File: src/rtl/sliding_window_3x3_if.sv
// Pixel stream in, 3x3 window out, for sliding_window_3x3.
// frame_cnt is present only when SW_FRAME_CNT_EN is defined.
interface sliding_window_3x3_if;
    logic       in_valid;
    logic [7:0] in_pixel;
    logic [7:0] sw_pixels1, sw_pixels2, sw_pixels3;
    logic [7:0] sw_pixels4, sw_pixels5, sw_pixels6;
    logic [7:0] sw_pixels7, sw_pixels8, sw_pixels9;
    logic       act;
    logic       frame_done;
`ifdef SW_FRAME_CNT_EN
    logic [15:0] frame_cnt;

    modport master (
        output in_valid, in_pixel,
        input  sw_pixels1, sw_pixels2, sw_pixels3, sw_pixels4, sw_pixels5,
               sw_pixels6, sw_pixels7, sw_pixels8, sw_pixels9,
               act, frame_done, frame_cnt
    );
    modport slave (
        input  in_valid, in_pixel,
        output sw_pixels1, sw_pixels2, sw_pixels3, sw_pixels4, sw_pixels5,
               sw_pixels6, sw_pixels7, sw_pixels8, sw_pixels9,
               act, frame_done, frame_cnt
    );
`else
    modport master (
        output in_valid, in_pixel,
        input  sw_pixels1, sw_pixels2, sw_pixels3, sw_pixels4, sw_pixels5,
               sw_pixels6, sw_pixels7, sw_pixels8, sw_pixels9,
               act, frame_done
    );
    modport slave (
        input  in_valid, in_pixel,
        output sw_pixels1, sw_pixels2, sw_pixels3, sw_pixels4, sw_pixels5,
               sw_pixels6, sw_pixels7, sw_pixels8, sw_pixels9,
               act, frame_done
    );
`endif
endinterface

File: src/rtl/sliding_window_3x3.sv
// Two-line-buffer 3x3 window generator over a raster pixel stream; emits interior windows only.
// Optional completed-frame counter enabled by SW_FRAME_CNT_EN.
module sliding_window_3x3 #(
    parameter int IMG_W = 64,
    parameter int IMG_H = 64
) (
    input  logic                  clk,
    input  logic                  rst,
    sliding_window_3x3_if.slave   sw_if
);
    localparam int CW = (IMG_W > 1) ? $clog2(IMG_W) : 1;
    localparam int RW = (IMG_H > 1) ? $clog2(IMG_H) : 1;

    logic [CW-1:0] col_q, col_d;
    logic [RW-1:0] row_q, row_d;
    logic [7:0]    lb1_q [IMG_W];
    logic [7:0]    lb2_q [IMG_W];
    logic [7:0]    win_q [9];
    logic          act_q;
    logic          frame_done_q;
    logic          accept;
    logic          last_col;
    logic          last_row;

    assign accept   = sw_if.in_valid;
    assign last_col = (col_q == CW'(IMG_W - 1));
    assign last_row = (row_q == RW'(IMG_H - 1));

    always_comb begin
        col_d = col_q;
        row_d = row_q;
        if (accept) begin
            if (last_col) begin
                col_d = '0;
                row_d = last_row ? '0 : row_q + RW'(1);
            end else begin
                col_d = col_q + CW'(1);
            end
        end
    end

    // Line buffers carry no reset; rows 0-1 after any reset rewrite them before a window uses them.
    always_ff @(posedge clk) begin
        if (accept && !rst) begin
            lb2_q[col_q] <= lb1_q[col_q];
            lb1_q[col_q] <= sw_if.in_pixel;
        end
    end

    always_ff @(posedge clk) begin
        if (rst) begin
            col_q        <= '0;
            row_q        <= '0;
            act_q        <= 1'b0;
            frame_done_q <= 1'b0;
            for (int i = 0; i < 9; i++) win_q[i] <= '0;
        end else begin
            col_q        <= col_d;
            row_q        <= row_d;
            act_q        <= accept && (row_q >= RW'(2)) && (col_q >= CW'(2));
            frame_done_q <= accept && last_row && last_col;
            if (accept) begin
                // win_q is row-major: [0..2] top (line r-2), [3..5] line r-1, [6..8] current line
                win_q[0] <= win_q[1];
                win_q[1] <= win_q[2];
                win_q[2] <= lb2_q[col_q];
                win_q[3] <= win_q[4];
                win_q[4] <= win_q[5];
                win_q[5] <= lb1_q[col_q];
                win_q[6] <= win_q[7];
                win_q[7] <= win_q[8];
                win_q[8] <= sw_if.in_pixel;
            end
        end
    end

`ifdef SW_FRAME_CNT_EN
    logic [15:0] frame_cnt_q;

    always_ff @(posedge clk) begin
        if (rst) begin
            frame_cnt_q <= '0;
        end else if (frame_done_q) begin
            frame_cnt_q <= frame_cnt_q + 16'd1;
        end
    end

    assign sw_if.frame_cnt = frame_cnt_q;
`endif

    assign sw_if.sw_pixels1 = win_q[0];
    assign sw_if.sw_pixels2 = win_q[1];
    assign sw_if.sw_pixels3 = win_q[2];
    assign sw_if.sw_pixels4 = win_q[3];
    assign sw_if.sw_pixels5 = win_q[4];
    assign sw_if.sw_pixels6 = win_q[5];
    assign sw_if.sw_pixels7 = win_q[6];
    assign sw_if.sw_pixels8 = win_q[7];
    assign sw_if.sw_pixels9 = win_q[8];
    assign sw_if.act        = act_q;
    assign sw_if.frame_done = frame_done_q;
endmodule

File: src/flat_wrapper.sv
// flat-port wrapper written by rule: the top's interface ports become plain ports
module sliding_window_3x3_flat 
#(
    parameter int IMG_W = 64,
    parameter int IMG_H = 64
)
  (clk, rst, sw_if_in_valid, sw_if_in_pixel, sw_if_sw_pixels1, sw_if_sw_pixels2, sw_if_sw_pixels3, sw_if_sw_pixels4, sw_if_sw_pixels5, sw_if_sw_pixels6, sw_if_sw_pixels7, sw_if_sw_pixels8, sw_if_sw_pixels9, sw_if_act, sw_if_frame_done);
  sliding_window_3x3_if sw_if_i ();
  input  logic clk;
  input  logic rst;
  input wire logic [$bits(sw_if_i.in_valid)-1:0] sw_if_in_valid;
  input wire logic [$bits(sw_if_i.in_pixel)-1:0] sw_if_in_pixel;
  output wire logic [$bits(sw_if_i.sw_pixels1)-1:0] sw_if_sw_pixels1;
  output wire logic [$bits(sw_if_i.sw_pixels2)-1:0] sw_if_sw_pixels2;
  output wire logic [$bits(sw_if_i.sw_pixels3)-1:0] sw_if_sw_pixels3;
  output wire logic [$bits(sw_if_i.sw_pixels4)-1:0] sw_if_sw_pixels4;
  output wire logic [$bits(sw_if_i.sw_pixels5)-1:0] sw_if_sw_pixels5;
  output wire logic [$bits(sw_if_i.sw_pixels6)-1:0] sw_if_sw_pixels6;
  output wire logic [$bits(sw_if_i.sw_pixels7)-1:0] sw_if_sw_pixels7;
  output wire logic [$bits(sw_if_i.sw_pixels8)-1:0] sw_if_sw_pixels8;
  output wire logic [$bits(sw_if_i.sw_pixels9)-1:0] sw_if_sw_pixels9;
  output wire logic [$bits(sw_if_i.act)-1:0] sw_if_act;
  output wire logic [$bits(sw_if_i.frame_done)-1:0] sw_if_frame_done;
  assign sw_if_i.in_valid = sw_if_in_valid;
  assign sw_if_i.in_pixel = sw_if_in_pixel;
  assign sw_if_sw_pixels1 = sw_if_i.sw_pixels1;
  assign sw_if_sw_pixels2 = sw_if_i.sw_pixels2;
  assign sw_if_sw_pixels3 = sw_if_i.sw_pixels3;
  assign sw_if_sw_pixels4 = sw_if_i.sw_pixels4;
  assign sw_if_sw_pixels5 = sw_if_i.sw_pixels5;
  assign sw_if_sw_pixels6 = sw_if_i.sw_pixels6;
  assign sw_if_sw_pixels7 = sw_if_i.sw_pixels7;
  assign sw_if_sw_pixels8 = sw_if_i.sw_pixels8;
  assign sw_if_sw_pixels9 = sw_if_i.sw_pixels9;
  assign sw_if_act = sw_if_i.act;
  assign sw_if_frame_done = sw_if_i.frame_done;
  sliding_window_3x3 #(.IMG_W(IMG_W), .IMG_H(IMG_H)) u_core (.clk(clk), .rst(rst), .sw_if(sw_if_i));
endmodule
File: config.mk
export PLATFORM = asap7
export DESIGN_NAME = sliding_window_3x3_flat
export DESIGN_NICKNAME = d
export VERILOG_FILES = /design/src/rtl/sliding_window_3x3_if.sv /design/src/rtl/sliding_window_3x3.sv /design/src/flat_wrapper.sv
export SDC_FILE = /design/constraint.sdc
export NUM_CORES = 1
export LEC_CHECK = 0
export ABC_AREA = 1
export BUFFER_PORTS_ARGS = -buffer_cell BUFx4_ASAP7_75t_R
export CAP_MARGIN = 0
export CORE_UTILIZATION = 65
export CORNER = BC
export CTS_CLUSTER_DIAMETER = 25
export DETAILED_ROUTE_END_ITERATION = 8
export GPL_ROUTABILITY_DRIVEN = 0
export GPL_TIMING_DRIVEN = 1
export PLACE_DENSITY = 0.84
export REMOVE_ABC_BUFFERS = 1
export SETUP_SLACK_MARGIN = 30.0
export SLEW_MARGIN = 20
export SYNTH_ARGS = -nofsm -noshare
export SYNTH_HDL_FRONTEND = slang
export SYNTH_SLANG_ARGS = --single-unit
export TNS_END_PERCENT = 30
File: constraint.sdc
# times in ps, capacitances in fF
create_clock -name clk -period 530 [get_ports clk]
set_input_delay 26.5 -clock clk [delete_from_list [all_inputs] [get_ports clk]]
set_output_delay 26.5 -clock clk [all_outputs]
set_load 2 [all_outputs]
# After elaboration in Yosys (flattened, before gate mapping)
# Memory sizes are Yosys's and may differ from the RTL's. A register that Yosys moved wholly into a read port is not among the register bits.
# Index checks and enable logic that the tools add are counted.
# Widths: inputs -> output; s select.
[classes]
n_eq_ne = 2
n_shift = 0
n_lt_le_gt_ge = 2
addsub = 2
div_mod_pow = 0
n_mux = 22
bitwise_logic = 9
mul = 0
n_reduce_logical = 7
[op_table]
columns = ["operator", "n"]
rows = [
  ["$mux 8", 9],
  ["$mux 6", 6],
  ["$add 6x1->6 const B", 2],
  ["$eq 6x6->1 const B", 2],
  ["$ge 6x2->1 const B", 2],
  ["$or 1x1->1", 9],
  ["$mux 1", 7],
  ["$logic_and 1x1->1", 5],
  ["$reduce_and 2->1", 1],
  ["$logic_not 1->1", 1],
]
[word_totals]
regBits = 14
ramBits = 1096
word_cells = 51
latchBits = 0
in_bits = 11
romBits = 0
memories = 3
output_inout_bits = 74
[memory_table]
columns = ["memory", "depth", "word_bits", "read_ports", "rd_clocked_by_memory_dff", "write_ports", "line", "source"]
rows = [
  ["u_core.lb1_q", 64, 8, 1, 1, 1, "sliding_window_3x3.sv:16", "logic [7:0] lb1_q [IMG_W];"],
  ["u_core.lb2_q", 64, 8, 1, 1, 1, "sliding_window_3x3.sv:17", "logic [7:0] lb2_q [IMG_W];"],
  ["u_core.win_q", 9, 8, 9, 0, 9, "sliding_window_3x3.sv:18", "logic [7:0] win_q [9];"],
]

# Longest topological paths before layout
# Gate-level depths: netlist of run 1.
[depth]
word_depth = 4
ltp_mapped = 14
mapped_depth_nobuf = 9

# Worst setup path after synthesis of run 1
# OpenSTA, ideal clock, no wires.
[synth_timing]
kind = "reg2reg"
from = "register with a tool-made name"
to = "memory u_core.win_q[2][7], in the netlist u_core.win_q[0][23]"
setup_time_ps = 15.0
required_time_ps = 515.0
period_less_slack_ps = 235.5
slack_ps = 294.5
t_arrival_ps = 220.5
stages_incl_launch_ff = 12
n_path_buf = 4
cell_sequence = "DFFHQNx1 > BUFx3 > BUFx3 > BUFx3 > BUFx2 > AO21x1 > AO21x1 > AOI21x1 > OAI21x1 > NAND2x1 > AOI21x1 > OAI21x1"
[synth_rtl]
columns = ["item", "line"]
rows = [
  ["end: declaration", "sliding_window_3x3.sv:18"],
]

==> impl_metrics.sql, run 1 <==
INSERT INTO impl_metrics (metric_group, metric, value, unit) VALUES
('setup_path', 'critPathLaunchType', 'register', ''),
('setup_path', 'crit-reg2reg-capture', 'u_core.lb2_q[56][3]', ''),
('clocking', 'cts_tree', 'built', ''),
('global_route', 'wire_length_of_the_first_global_routing_pass', '31000', 'um'),
('logic_synthesis', 'synth_comb_area_leader', 'compound AO/OA/AOI/OAI gates', ''),
('power', 'total_leakage_power', '590', 'nW'),
('logic_synthesis', 'syn_area', '880', 'um^2'),
('sta', 'max_freq', '2.29', 'GHz'),
('placement', 'detailed_place_hpwl', '12600', 'um'),
('clocking', 'worst_skew_pair_later_pin_latency', '89', 'ps'),
('sta', 'worst_slew_slack_as_a_fraction_of_its_limit', '12.5', '%'),
('sta', 'fin_crit', '437', 'ps'),
('setup_path', 'critPathArrivalTime', '515', 'ps'),
('setup_path', 'cp_slowest_cell', 'DFFHQNx3', ''),
('min_path', 'worst_hold_startpoint', 'sw_if_in_pixel[2]', ''),
('logic_synthesis', 'arithmetic_cell_share_of_the_synthesized_area_counting_full_adders_half_adders_and_majority_gates', '0', '%'),
('job', 'maxCapViolCount', '0', ''),
('logic_synthesis', 'yosysTopAreaCell', 'DFFHQNx1', ''),
('logic_synthesis', 'yosys_register_bits', '1116', ''),
('clocking', 'postCtsSetupRepairBufs', '0', ''),
('cells_and_area', 'post-route-cell-area', '869', 'um^2'),
('sta', 'holdWs', '7.52', 'ps'),
('setup_path', 'timing.critical_path.fanout_max', '107', ''),
('sta', 'rsz0062_at_grt', 'no', ''),
('die', 'chipWidth', '38.8', 'um'),
('detailed_routing', 'first_pass_iters', '4', ''),
('setup_path', 'reg2reg_slack', '93', 'ps'),
('clocking', 'clock-root-buffer', 'BUFx8', ''),
('placement', 'portBuffers', '84', ''),
('logic_synthesis', 'synth.distinct_cells', '27', ''),
('setup_path', 'criticalPathCategory', 'reg -> reg', ''),
('logic_synthesis', 'yosys.area_share.xor_xnor', '0', '%'),
('clocking', 'clkSlewWorstSetupHoldPaths', '21', 'ps'),
('logic_synthesis', 'synth_compound_gate_area_share', '32.2', '%'),
('cells_and_area', 'filler_cell_count', '6618', ''),
('die', 'die-height', '38.8', 'um'),
('clocking', 'htree_levels', '2', ''),
('logic_synthesis', 'synth_area_leaders', 'DFFHQNx1, AO21x1, NAND2x1, OAI21x1, AOI21x1', ''),
('die', 'die_area', '0.00150', 'mm^2'),
('detailed_routing', 'post-route-drc-count', '0', ''),
('sta', 'hold_viol', '0', ''),
('sta', 'setup-violations-final', '0', ''),
('die', 'floorplan_core_area', '0.00134', 'mm^2'),
('outcome', 'run_status', 'complete, no violations', ''),
('detailed_routing', 'postRouteAntennaNets', '0', ''),
('die', 'io_pins', '85', ''),
('sta', 'worst-slew-pin-transition', '280', 'ps'),
('cells_and_area', 'final_cell_mix', 'AO21x1, DFFHQNx1, NAND2x1', ''),
('min_path', 'hp-class', 'in -> reg', ''),
('logic_synthesis', 'synthCells', '7118', ''),
('setup_path', 'path_cells', 'BUFx6f -> AOI21x1 -> OAI21x1 -> NAND2x1 -> AOI21x1 -> OAI21x1 -> AOI21x1 -> BUFx6f -> OAI21x1 -> NAND2x1', ''),
('cells_and_area', 'area.growth.synth_to_final', '-1.20', '%'),
('die', 'placementRows', '135', ''),
('detailed_routing', 'detail_route.wl_per_cell', '2.91', 'um'),
('logic_synthesis', 'post-synth-top-area-fraction', '37.0', '%'),
('detailed_routing', 'routed-via-count', '61800', ''),
('cells_and_area', 'most_common_cell_after_layout_fill_and_taps_aside', 'AO21x1', ''),
('cells_and_area', 'finish.net_count', '6759', ''),
('min_path', 'worstHoldEndpoint', 'u_core.lb1_q[62][2]', ''),
('clocking', 'cts.sinks', '1116', ''),
('detailed_routing', 'routed_wirelength', '20800', 'um'),
('power', 'power-per-cell-area', '7700', 'mW/mm^2'),
('global_route', 'maximum_number_of_pins_on_one_net_before_global_route_repair', '108', ''),
('sta', 'finalCritPeriodShare', '82.5', '%'),
('logic_synthesis', 'post_synthesis_share_of_cell_area_spent_on_and_or_nand_and_nor_gates', '19.5', '%'),
('setup_path', 'cpPeakStageDelay', '71', 'ps'),
('placement', 'placed_area', '845', 'um^2'),
('logic_synthesis', 'sequential_element_share_of_the_synthesized_area', '37.0', '%'),
('sta', 'slew_violations', '0', ''),
('min_path', 'whs_path_depth', '3', ''),
('global_route', 'grt.total_usage', '16.0', '%');
[where the power goes]
group | switching, mW | leakage, nW | internal (mW)
sequential | 0.0424 | 157 | 3.30
clock | 1.14 | 21.6 | 1.14
combinational | 0.715 | 411 | 0.361
total | 1.89 | 590 | 4.80
[area by class of cell]
cell class              instances  area, um^2  share of cell area (%)
clock buffers                  94        21.8                    2.51
clock inverters                 6       0.656                  0.0755
inverters                     634        28.1                    3.23
multi-input cells            4672         456                    52.4
flip-flops and latches       1116         326                    37.4
well taps                     338        9.86                    1.13
repair buffers                269        27.8                    3.20
[worst max-delay path, delay by kind of cell, from the launching register on]
kind            cells  cell delay [ps]
buf+inv             2               73
simple gates        2               30
compound gates      6              142
flops               1               71
[stage by stage]
stage | utilization, % | worst slack [ps] | power, mW | cells | TNS [ps]
after floorplan | - | -3142 | 5.00 | 6422 | -1661510
after global routing | 65.0 | 93.8 | 6.79 | 7129 | 0
after global placement | 63.2 | 131 | 4.50 | 7011 | 0
final | 65.0 | 92.7 | 6.70 | 7129 | 0
after detailed placement | 63.2 | 134 | 4.51 | 7011 | 0
after CTS | 64.9 | 128 | 6.66 | 7125 | 0
[synthesized netlist by cell type]
library cell and instances:
AND2x2 98, NAND3x1 2, BUFx12f 74, AOI21x1 574, BUFx4f 6, OA21x2 84, OAI21x1 808, DFFHQNx1 1116
INVx3 1, OR2x2 124, BUFx5 11, BUFx6f 60, AND3x1 370, OR5x1 2, BUFx2 430, AOI211x1 4
NOR3x1 1, OAI22x1 30, AO22x1 56, INVx4 1, BUFx4 6, BUFx3 109, AND4x1 4, NOR2x1 274
NAND2x1 1081, AO21x1 1160, INVx1 632
[registers in the layout (all words and copies together), names as in the netlist, named ones only]
register	cells
u_core.col_q	6
u_core.lb1_q	512
u_core.row_q	6
u_core.sw_if.frame_done	1
u_core.sw_if.act	1
u_core.lb2_q	512
u_core.win_q	72
[layer usage]
| layer | up-vias | global-route usage [%] | wire length [um] | share of wire, % |
|---|---|---|---|---|
| M1 | 22500 | - | - | - |
| M2 | 33800 | 38.2 | 6870 | 33 |
| M3 | 5069 | 34.2 | 10500 | 51 |
| M4 | 330 | 2.66 | 2910 | 14 |
| M5 | 4 | 2.29 | 432 | 2.1 |
| M6 | 0 | 0 | 8 | 0.039 |
| M7 | - | 0 | 0 | 0 |
[worst max-delay path by stage]
stage / from / end / depth (start not counted)
5_1_grt: register / u_core.lb2_q[58][3] / 10
6_report: register / u_core.lb2_q[56][3] / 10
4_1_cts: register / u_core.lb2_q[15][3] / 10
3_3_place_gp: register / u_core.lb2_q[54][3] / 10
2_1_floorplan: register / u_core.lb2_q[0][0] / 9
3_5_place_dp: register / u_core.lb2_q[63][3] / 10
[kinds of logic (layout without fill, tap and decap cells)]
logic type | after synthesis | count (layout)
compound gates | 2716 | 2716
buf+inv | 1330 | 1003
flops | 1116 | 1116
simple gates | 1956 | 1956
[what timing repair did]
action	CTS	global route
hold buffers	14	2
resized for setup	0	0
endpoints found under the hold margin	60	9
No activity file was read; power rests on OpenSTA's default activity.
==> run 2, diff against run 1 <==
Settings changed: CORE_UTILIZATION 65 to 57, PLACE_DENSITY 0.84 to 0.78.
Clock period 530 ps to 370 ps, I/O delays scaled along.
==> impl_metrics.sql, run 2 (synthesis gave the netlist of run 1 again) <==
INSERT INTO impl_metrics (metric_group, metric, value, unit) VALUES
('outcome', 'run_status', 'complete, no violations', ''),
('global_route', 'wire_length_of_the_first_global_routing_pass', '31400', 'um'),
('setup_path', 'cp_slowest_cell', 'DFFHQNx3', ''),
('global_route', 'overflow', '0', ''),
('clocking', 'cts.sinks', '1116', ''),
('die', 'die_area', '0.00170', 'mm^2'),
('cells_and_area', 'final_cell_mix', 'AO21x1, DFFHQNx1, NAND2x1', ''),
('setup_path', 'worst_ep_required_time', '446', 'ps'),
('detailed_routing', 'post-route-drc-count', '0', ''),
('power', 'max-vdd-ir-drop', '7.15', 'mV'),
('clocking', 'cts_tree', 'built', ''),
('global_route', 'grt.total_usage', '14.4', '%'),
('clocking', 'clock-root-buffer', 'BUFx8', ''),
('detailed_routing', 'postRouteAntennaNets', '0', ''),
('detailed_routing', 'viasPerCell', '8.57', ''),
('detailed_routing', 'route.layer.m2.wl', '7540', 'um'),
('setup_path', 'worstSetupEndpointType', 'register', ''),
('sta', 'skew', '14.1', 'ps'),
('clocking', 'cts_buffers', '58', ''),
('min_path', 'whs_path_depth', '5', ''),
('detailed_routing', 'first_pass_iters', '5', ''),
('cells_and_area', 'most_common_cell_after_layout_fill_and_taps_aside', 'AO21x1', ''),
('die', 'die-height', '41.3', 'um'),
('sta', 'hold_viol', '0', ''),
('sta', 'setup-violations-final', '0', ''),
('die', 'start_util', '57.3', '%'),
('cells_and_area', 'finish.net_count', '6910', ''),
('cells_and_area', 'diodes', '0', ''),
('power', 'power-per-cell-area', '11200', 'mW/mm^2'),
('sta', 'worst-slew-pin-transition', '247', 'ps'),
('detailed_routing', 'drt_iter0_markers', '1320', ''),
('setup_path', 'register_to_register_path_depth', '12', ''),
('sta', 'tns', '0', 'ps'),
('placement', 'detailed_place_hpwl', '13200', 'um'),
('detailed_routing', 'detail_route.wl_per_cell', '2.89', 'um'),
('cells_and_area', 'layout-drive-gt1-share', '12.3', '%'),
('sta', 'slew_violations', '0', ''),
('job', 'maxCapViolCount', '0', ''),
('setup_path', 'critPathLaunchType', 'register', ''),
('detailed_routing', 'm3_length', '10300', 'um'),
('detailed_routing', 'dr_wl_m4', '2940', 'um'),
('global_route', 'via_count_of_the_first_global_routing_pass', '54300', ''),
('sta', 'finalCritPeriodShare', '95.5', '%'),
('global_route', 'maximum_number_of_pins_on_one_net_before_global_route_repair', '73', ''),
('sta', 'fin_crit', '353', 'ps'),
('setup_path', 'timing.critical_path.fanout_max', '45', ''),
('detailed_routing', 'routed_wirelength', '21100', 'um'),
('clocking', 'clock_tree.buffer_depth', '3', ''),
('sta', 'rsz0062_at_grt', 'yes', ''),
('placement', 'portBuffers', '84', ''),
('setup_path', 'critPathArrivalTime', '429', 'ps'),
('placement', 'dp.cells', '7150', ''),
('cells_and_area', 'area.growth.synth_to_final', '1.01', '%'),
('power', 'post-layout-total-power', '9.92', 'mW'),
('sta', 'max_freq', '2.83', 'GHz'),
('cells_and_area', 'stdcell_count', '7308', ''),
('cells_and_area', 'reg_top3', 'u_core.lb1_q x512, u_core.lb2_q x512, u_core.win_q x72', ''),
('die', 'placementRows', '145', ''),
('clocking', 'worst_skew_pair_later_pin_latency', '89', 'ps'),
('setup_path', 'path_cells', 'BUFx3 -> BUFx6f -> AOI21x1 -> OAI21x1 -> NAND2x1 -> AOI21x1 -> OAI21x1 -> AOI21x1 -> BUFx6f -> BUFx3 -> OAI21x1 -> NAND2x1', ''),
('power', 'total_leakage_power', '609', 'nW'),
('die', 'chipWidth', '41.3', 'um'),
('min_path', 'hp-class', 'in -> reg', ''),
('die', 'floorplan_core_area', '0.00154', 'mm^2'),
('setup_path', 'criticalPathCategory', 'reg -> reg', ''),
('sta', 'worst_slew_slack_as_a_fraction_of_its_limit', '22.8', '%'),
('clocking', 'htree_levels', '2', ''),
('setup_path', 'cpPeakStageDelay', '62', 'ps'),
('cells_and_area', 'filler_cell_count', '7712', ''),
('clocking', 'clkSlewWorstSetupHoldPaths', '15', 'ps'),
('detailed_routing', 'routed-via-count', '62600', ''),
('die', 'io_pins', '85', '');
==> run 2: cell count changes in the layout (fill, tap and decap cells not counted), sizes merged <==
cell,previous run,this run
BUF,363,511
CKINVDC,0,2
INV,640,644
==> run 2: critical path: cells and delay by family (launching register included) <==
family                 cells  cell delay, ps
DFF                        1              62
and+or+nand+nor            2              21
AOI/OAI and AO/OA          6             102
buffers and inverters      4              98
==> run 2: final cells by class <==
type                            count  area (um^2)  share of cell area (%)
Clock buffer                       94         24.0                    2.70
Clock inverter                     12         1.53                   0.172
Inverter                          634         28.1                    3.16
Multi-Input combinational cell   4672          456                    51.3
Sequential cell                  1116          326                    36.6
Tap cell                          363         10.6                    1.19
Timing Repair Buffer              417         43.5                    4.89
==> run 2: power by group <==
| group | total [mW] | switching [mW] | leakage (nW) | internal [mW] |
|---|---|---|---|---|
| clock | 3.51 | 1.67 | 24.4 | 1.84 |
| sequential | 4.79 | 0.0576 | 157 | 4.73 |
| combinational | 1.63 | 1.06 | 428 | 0.570 |
==> run 2: final timing paths <==
check	from	to	slack, ps
min	sw_if_in_pixel[5]	u_core.lb1_q[11][5]	6
max reg2reg	register	u_core.lb2_q[53][5]	17
max	register	u_core.lb2_q[53][5]	17
min reg2reg	u_core.win_q[0][61]	u_core.win_q[0][53]	41
==> run 2: routing by layer <==
layer	track usage, %	part of all wire, %	vias up
M7	0	0	-
M6	0	0.014	0
M5	1.58	1.5	2
M4	3.06	14	289
M3	29.7	49	4796
M2	35.8	36	34700
M1	-	-	22800
==> run 2: repair_timing <==
item	4_1_cts	5_1_grt
setup buffers	3	16
setup endpoints to repair	276	414
resized for setup	0	12
endpoints found under the hold margin	222	0
gates cloned	0	1
hold buffers	32	0
pin swaps	0	9
==> run 2: per-stage QoR <==
stage                     setup WS (ps)  utilization [%]  instance area, um^2  hold slack, ps
after floorplan                   -3302                -                  808            17.5
after global placement             18.3             55.8                  858            41.9
after detailed placement           18.1             55.8                  858            42.4
after CTS                          33.1             57.7                  887           0.184
after global routing               28.7             57.8                  889            3.88
final                              16.5             57.8                  889            6.19
==> run 3, diff against run 2 <==
Settings changed: CELL_PAD_IN_SITES_DETAIL_PLACEMENT set to 2, CELL_PAD_IN_SITES_GLOBAL_PLACEMENT set to 2, CORE_UTILIZATION 57 to 38, PLACE_DENSITY 0.78 to unset, PLACE_DENSITY_LB_ADDON set to 0.1.
==> impl_metrics.sql, run 3 (synthesis gave the netlist of run 1 again) <==
INSERT INTO impl_metrics (metric_group, metric, value, unit) VALUES
('outcome', 'run_status', 'complete, no violations', ''),
('sta', 'hold_viol', '0', ''),
('detailed_routing', 'route.layer.m2.wl', '12600', 'um'),
('setup_path', 'critPathLaunchType', 'register', ''),
('sta', 'worst_slew_slack_as_a_fraction_of_its_limit', '28.5', '%'),
('sta', 'tns', '0', 'ps'),
('power', 'max-vdd-ir-drop', '6.02', 'mV'),
('global_route', 'via_count_of_the_first_global_routing_pass', '58400', ''),
('setup_path', 'critPathArrivalTime', '410', 'ps'),
('detailed_routing', 'post-route-drc-count', '0', ''),
('detailed_routing', 'first_pass_iters', '6', ''),
('global_route', 'maximum_number_of_pins_on_one_net_before_global_route_repair', '67', ''),
('detailed_routing', 'viasPerCell', '8.56', ''),
('cells_and_area', 'area.sequential', '326', 'um^2'),
('placement', 'dp.cells', '7281', ''),
('detailed_routing', 'drt_iter0_markers', '970', ''),
('die', 'chipWidth', '50.1', 'um'),
('global_route', 'overflow', '0', ''),
('die', 'io_pins', '85', ''),
('sta', 'finalCritPeriodShare', '93.5', '%'),
('power', 'p_int', '8.46', 'mW'),
('power', 'pwr-share-clk', '41.6', '%'),
('clocking', 'clock-root-buffer', 'BUFx16f', ''),
('power', 'seq_power_share', '41.6', '%'),
('power', 'total_switching_power', '3.06', 'mW'),
('power', 'share_comb_of_total_power', '16.8', '%'),
('min_path', 'worst_hold_startpoint', 'sw_if_in_pixel[2]', ''),
('cells_and_area', 'filler_cell_count', '13800', ''),
('clocking', 'clkSlewWorstSetupHoldPaths', '18', 'ps'),
('cells_and_area', 'stdcell_count', '7601', ''),
('placement', 'pre_cts_ws', '-10.3', 'ps'),
('power', 'power-per-cell-area', '12300', 'mW/mm^2'),
('power', 'total_leakage_power', '657', 'nW'),
('clocking', 'worst_skew_pair_later_pin_latency', '81', 'ps'),
('min_path', 'worstHoldEndpoint', 'u_core.lb1_q[42][2]', ''),
('clocking', 'cts_buffers', '67', ''),
('power', 'power.share.switching', '26.6', '%'),
('sta', 'slew_violations', '0', ''),
('sta', 'max_freq', '2.89', 'GHz'),
('placement', 'portBuffers', '84', ''),
('die', 'die_area', '0.00251', 'mm^2'),
('cells_and_area', 'layout-drive-gt1-share', '14.9', '%'),
('cells_and_area', 'finish.net_count', '7116', ''),
('cells_and_area', 'multi_input_comb_area', '456', 'um^2'),
('clocking', 'clock_tree.buffer_depth', '3', ''),
('detailed_routing', 'routed-via-count', '65100', ''),
('setup_path', 'crit-reg2reg-capture', 'u_core.lb2_q[22][7]', ''),
('sta', 'setup-violations-final', '0', ''),
('clocking', 'cts_tree', 'built', ''),
('detailed_routing', 'routed_wirelength', '28400', 'um'),
('die', 'floorplan_core_area', '0.00230', 'mm^2'),
('sta', 'setup_slack', '24.1', 'ps'),
('detailed_routing', 'postRouteAntennaNets', '0', ''),
('sta', 'fin_crit', '346', 'ps'),
('placement', 'detailed_place_hpwl', '17800', 'um'),
('cells_and_area', 'area.growth.synth_to_final', '6.04', '%'),
('sta', 'rsz0062_at_grt', 'yes', ''),
('detailed_routing', 'dr_wl_m4', '1760', 'um'),
('job', 'maxCapViolCount', '0', ''),
('setup_path', 'register_to_register_path_depth', '13', ''),
('global_route', 'wire_length_of_the_first_global_routing_pass', '38900', 'um'),
('setup_path', 'criticalPathCategory', 'reg -> reg', ''),
('setup_path', 'worst_ep_required_time', '434', 'ps'),
('sta', 'worst-slew-pin-transition', '229', 'ps'),
('min_path', 'hp-class', 'in -> reg', ''),
('min_path', 'whs_path_depth', '5', ''),
('global_route', 'grt.total_usage', '12.8', '%'),
('setup_path', 'worstSetupEndpointType', 'register', ''),
('clocking', 'htree_levels', '3', ''),
('detailed_routing', 'detail_route.wl_per_cell', '3.73', 'um'),
('die', 'die-height', '50.1', 'um'),
('setup_path', 'timing.critical_path.fanout_max', '31', ''),
('sta', 'skew', '11.4', 'ps'),
('cells_and_area', 'final_cell_mix', 'AO21x1, DFFHQNx1, NAND2x1', ''),
('detailed_routing', 'm3_length', '13700', 'um'),
('clocking', 'cts.sinks', '1116', ''),
('cells_and_area', 'reg_top3', 'u_core.lb1_q x512, u_core.lb2_q x512, u_core.win_q x72', ''),
('cells_and_area', 'diodes', '0', ''),
('die', 'placementRows', '177', ''),
('setup_path', 'reg2reg_slack', '24', 'ps'),
('die', 'start_util', '38.3', '%'),
('cells_and_area', 'most_common_cell_after_layout_fill_and_taps_aside', 'AO21x1', '');
-- run 3: per-stage QoR --
stage	utilization, %	hold WS, ps	power, mW	cell area [um^2]
floorplan	-	17.5	7.17	808
global placement	37.8	42.1	6.62	867
detailed placement	37.8	42.5	6.63	867
CTS	39.7	2.24	11.3	912
global route	40.6	14.2	11.7	933
finish	40.6	21.4	11.5	933
-- run 3: layout make-up --
type / count / area share (%)
Tap cell: 443 / 1.38
Timing Repair Buffer: 610 / 7.69
Sequential cell: 1116 / 34.9
Timing Repair inverter: 4 / 0.0578
Multi-Input combinational cell: 4672 / 48.9
Clock inverter: 10 / 0.119
Clock buffer: 112 / 3.98
Inverter: 634 / 3.02
-- run 3: power by group through the flow --
stage               Clock, mW  Combinational [mW]  Sequential [mW]
floorplan                   0                2.13             5.04
global route             4.95                2.00             4.79
finish                   4.79                1.93             4.79
detailed placement          0                1.67             4.96
global placement            0                1.67             4.95
CTS                      4.82                1.73             4.80
-- run 3: what timing repair did --
action,4_1_cts,5_1_grt
hold buffers,35,0
endpoints found under the hold margin,189,0
setup buffers,18,110
gates cloned,6,29
gates resized for setup,26,135
pin swaps,4,79
endpoints found under the setup margin,511,489
-- run 3: worst max path at each step --
stage                  start                  end  slack, ps  cells past startpoint
global route        register  u_core.lb2_q[18][3]         25                     14
global placement    register  u_core.lb2_q[59][7]        -10                     12
finish              register  u_core.lb2_q[22][7]         24                     13
CTS                 register  u_core.lb2_q[57][4]         32                     12
floorplan           register   u_core.lb2_q[0][0]      -3302                      9
detailed placement  register  u_core.lb2_q[62][7]        -10                     12
-- run 3: critical path: stages, from the launching register on --
cell and delay (ps):
DFFHQNx3 58, BUFx6f 20, BUFx6f 15, BUFx6f 19
OR2x2 30, NAND2x1 10, NAND2x1 9, AOI21x1 11
OAI21x1 13, AOI21x1 31, BUFx3 26, BUFx16f 21
OAI21x1 11, NAND2x1 10
-- run 3: layer usage --
layer,up-vias,GRT usage (%),part of all wire [%]
M1,23200,-,-
M2,39000,33.0,44
M3,2607,26.3,48
M4,194,1.72,6.2
M5,0,1.23,0.93
M6,0,0,0
M7,-,0,0
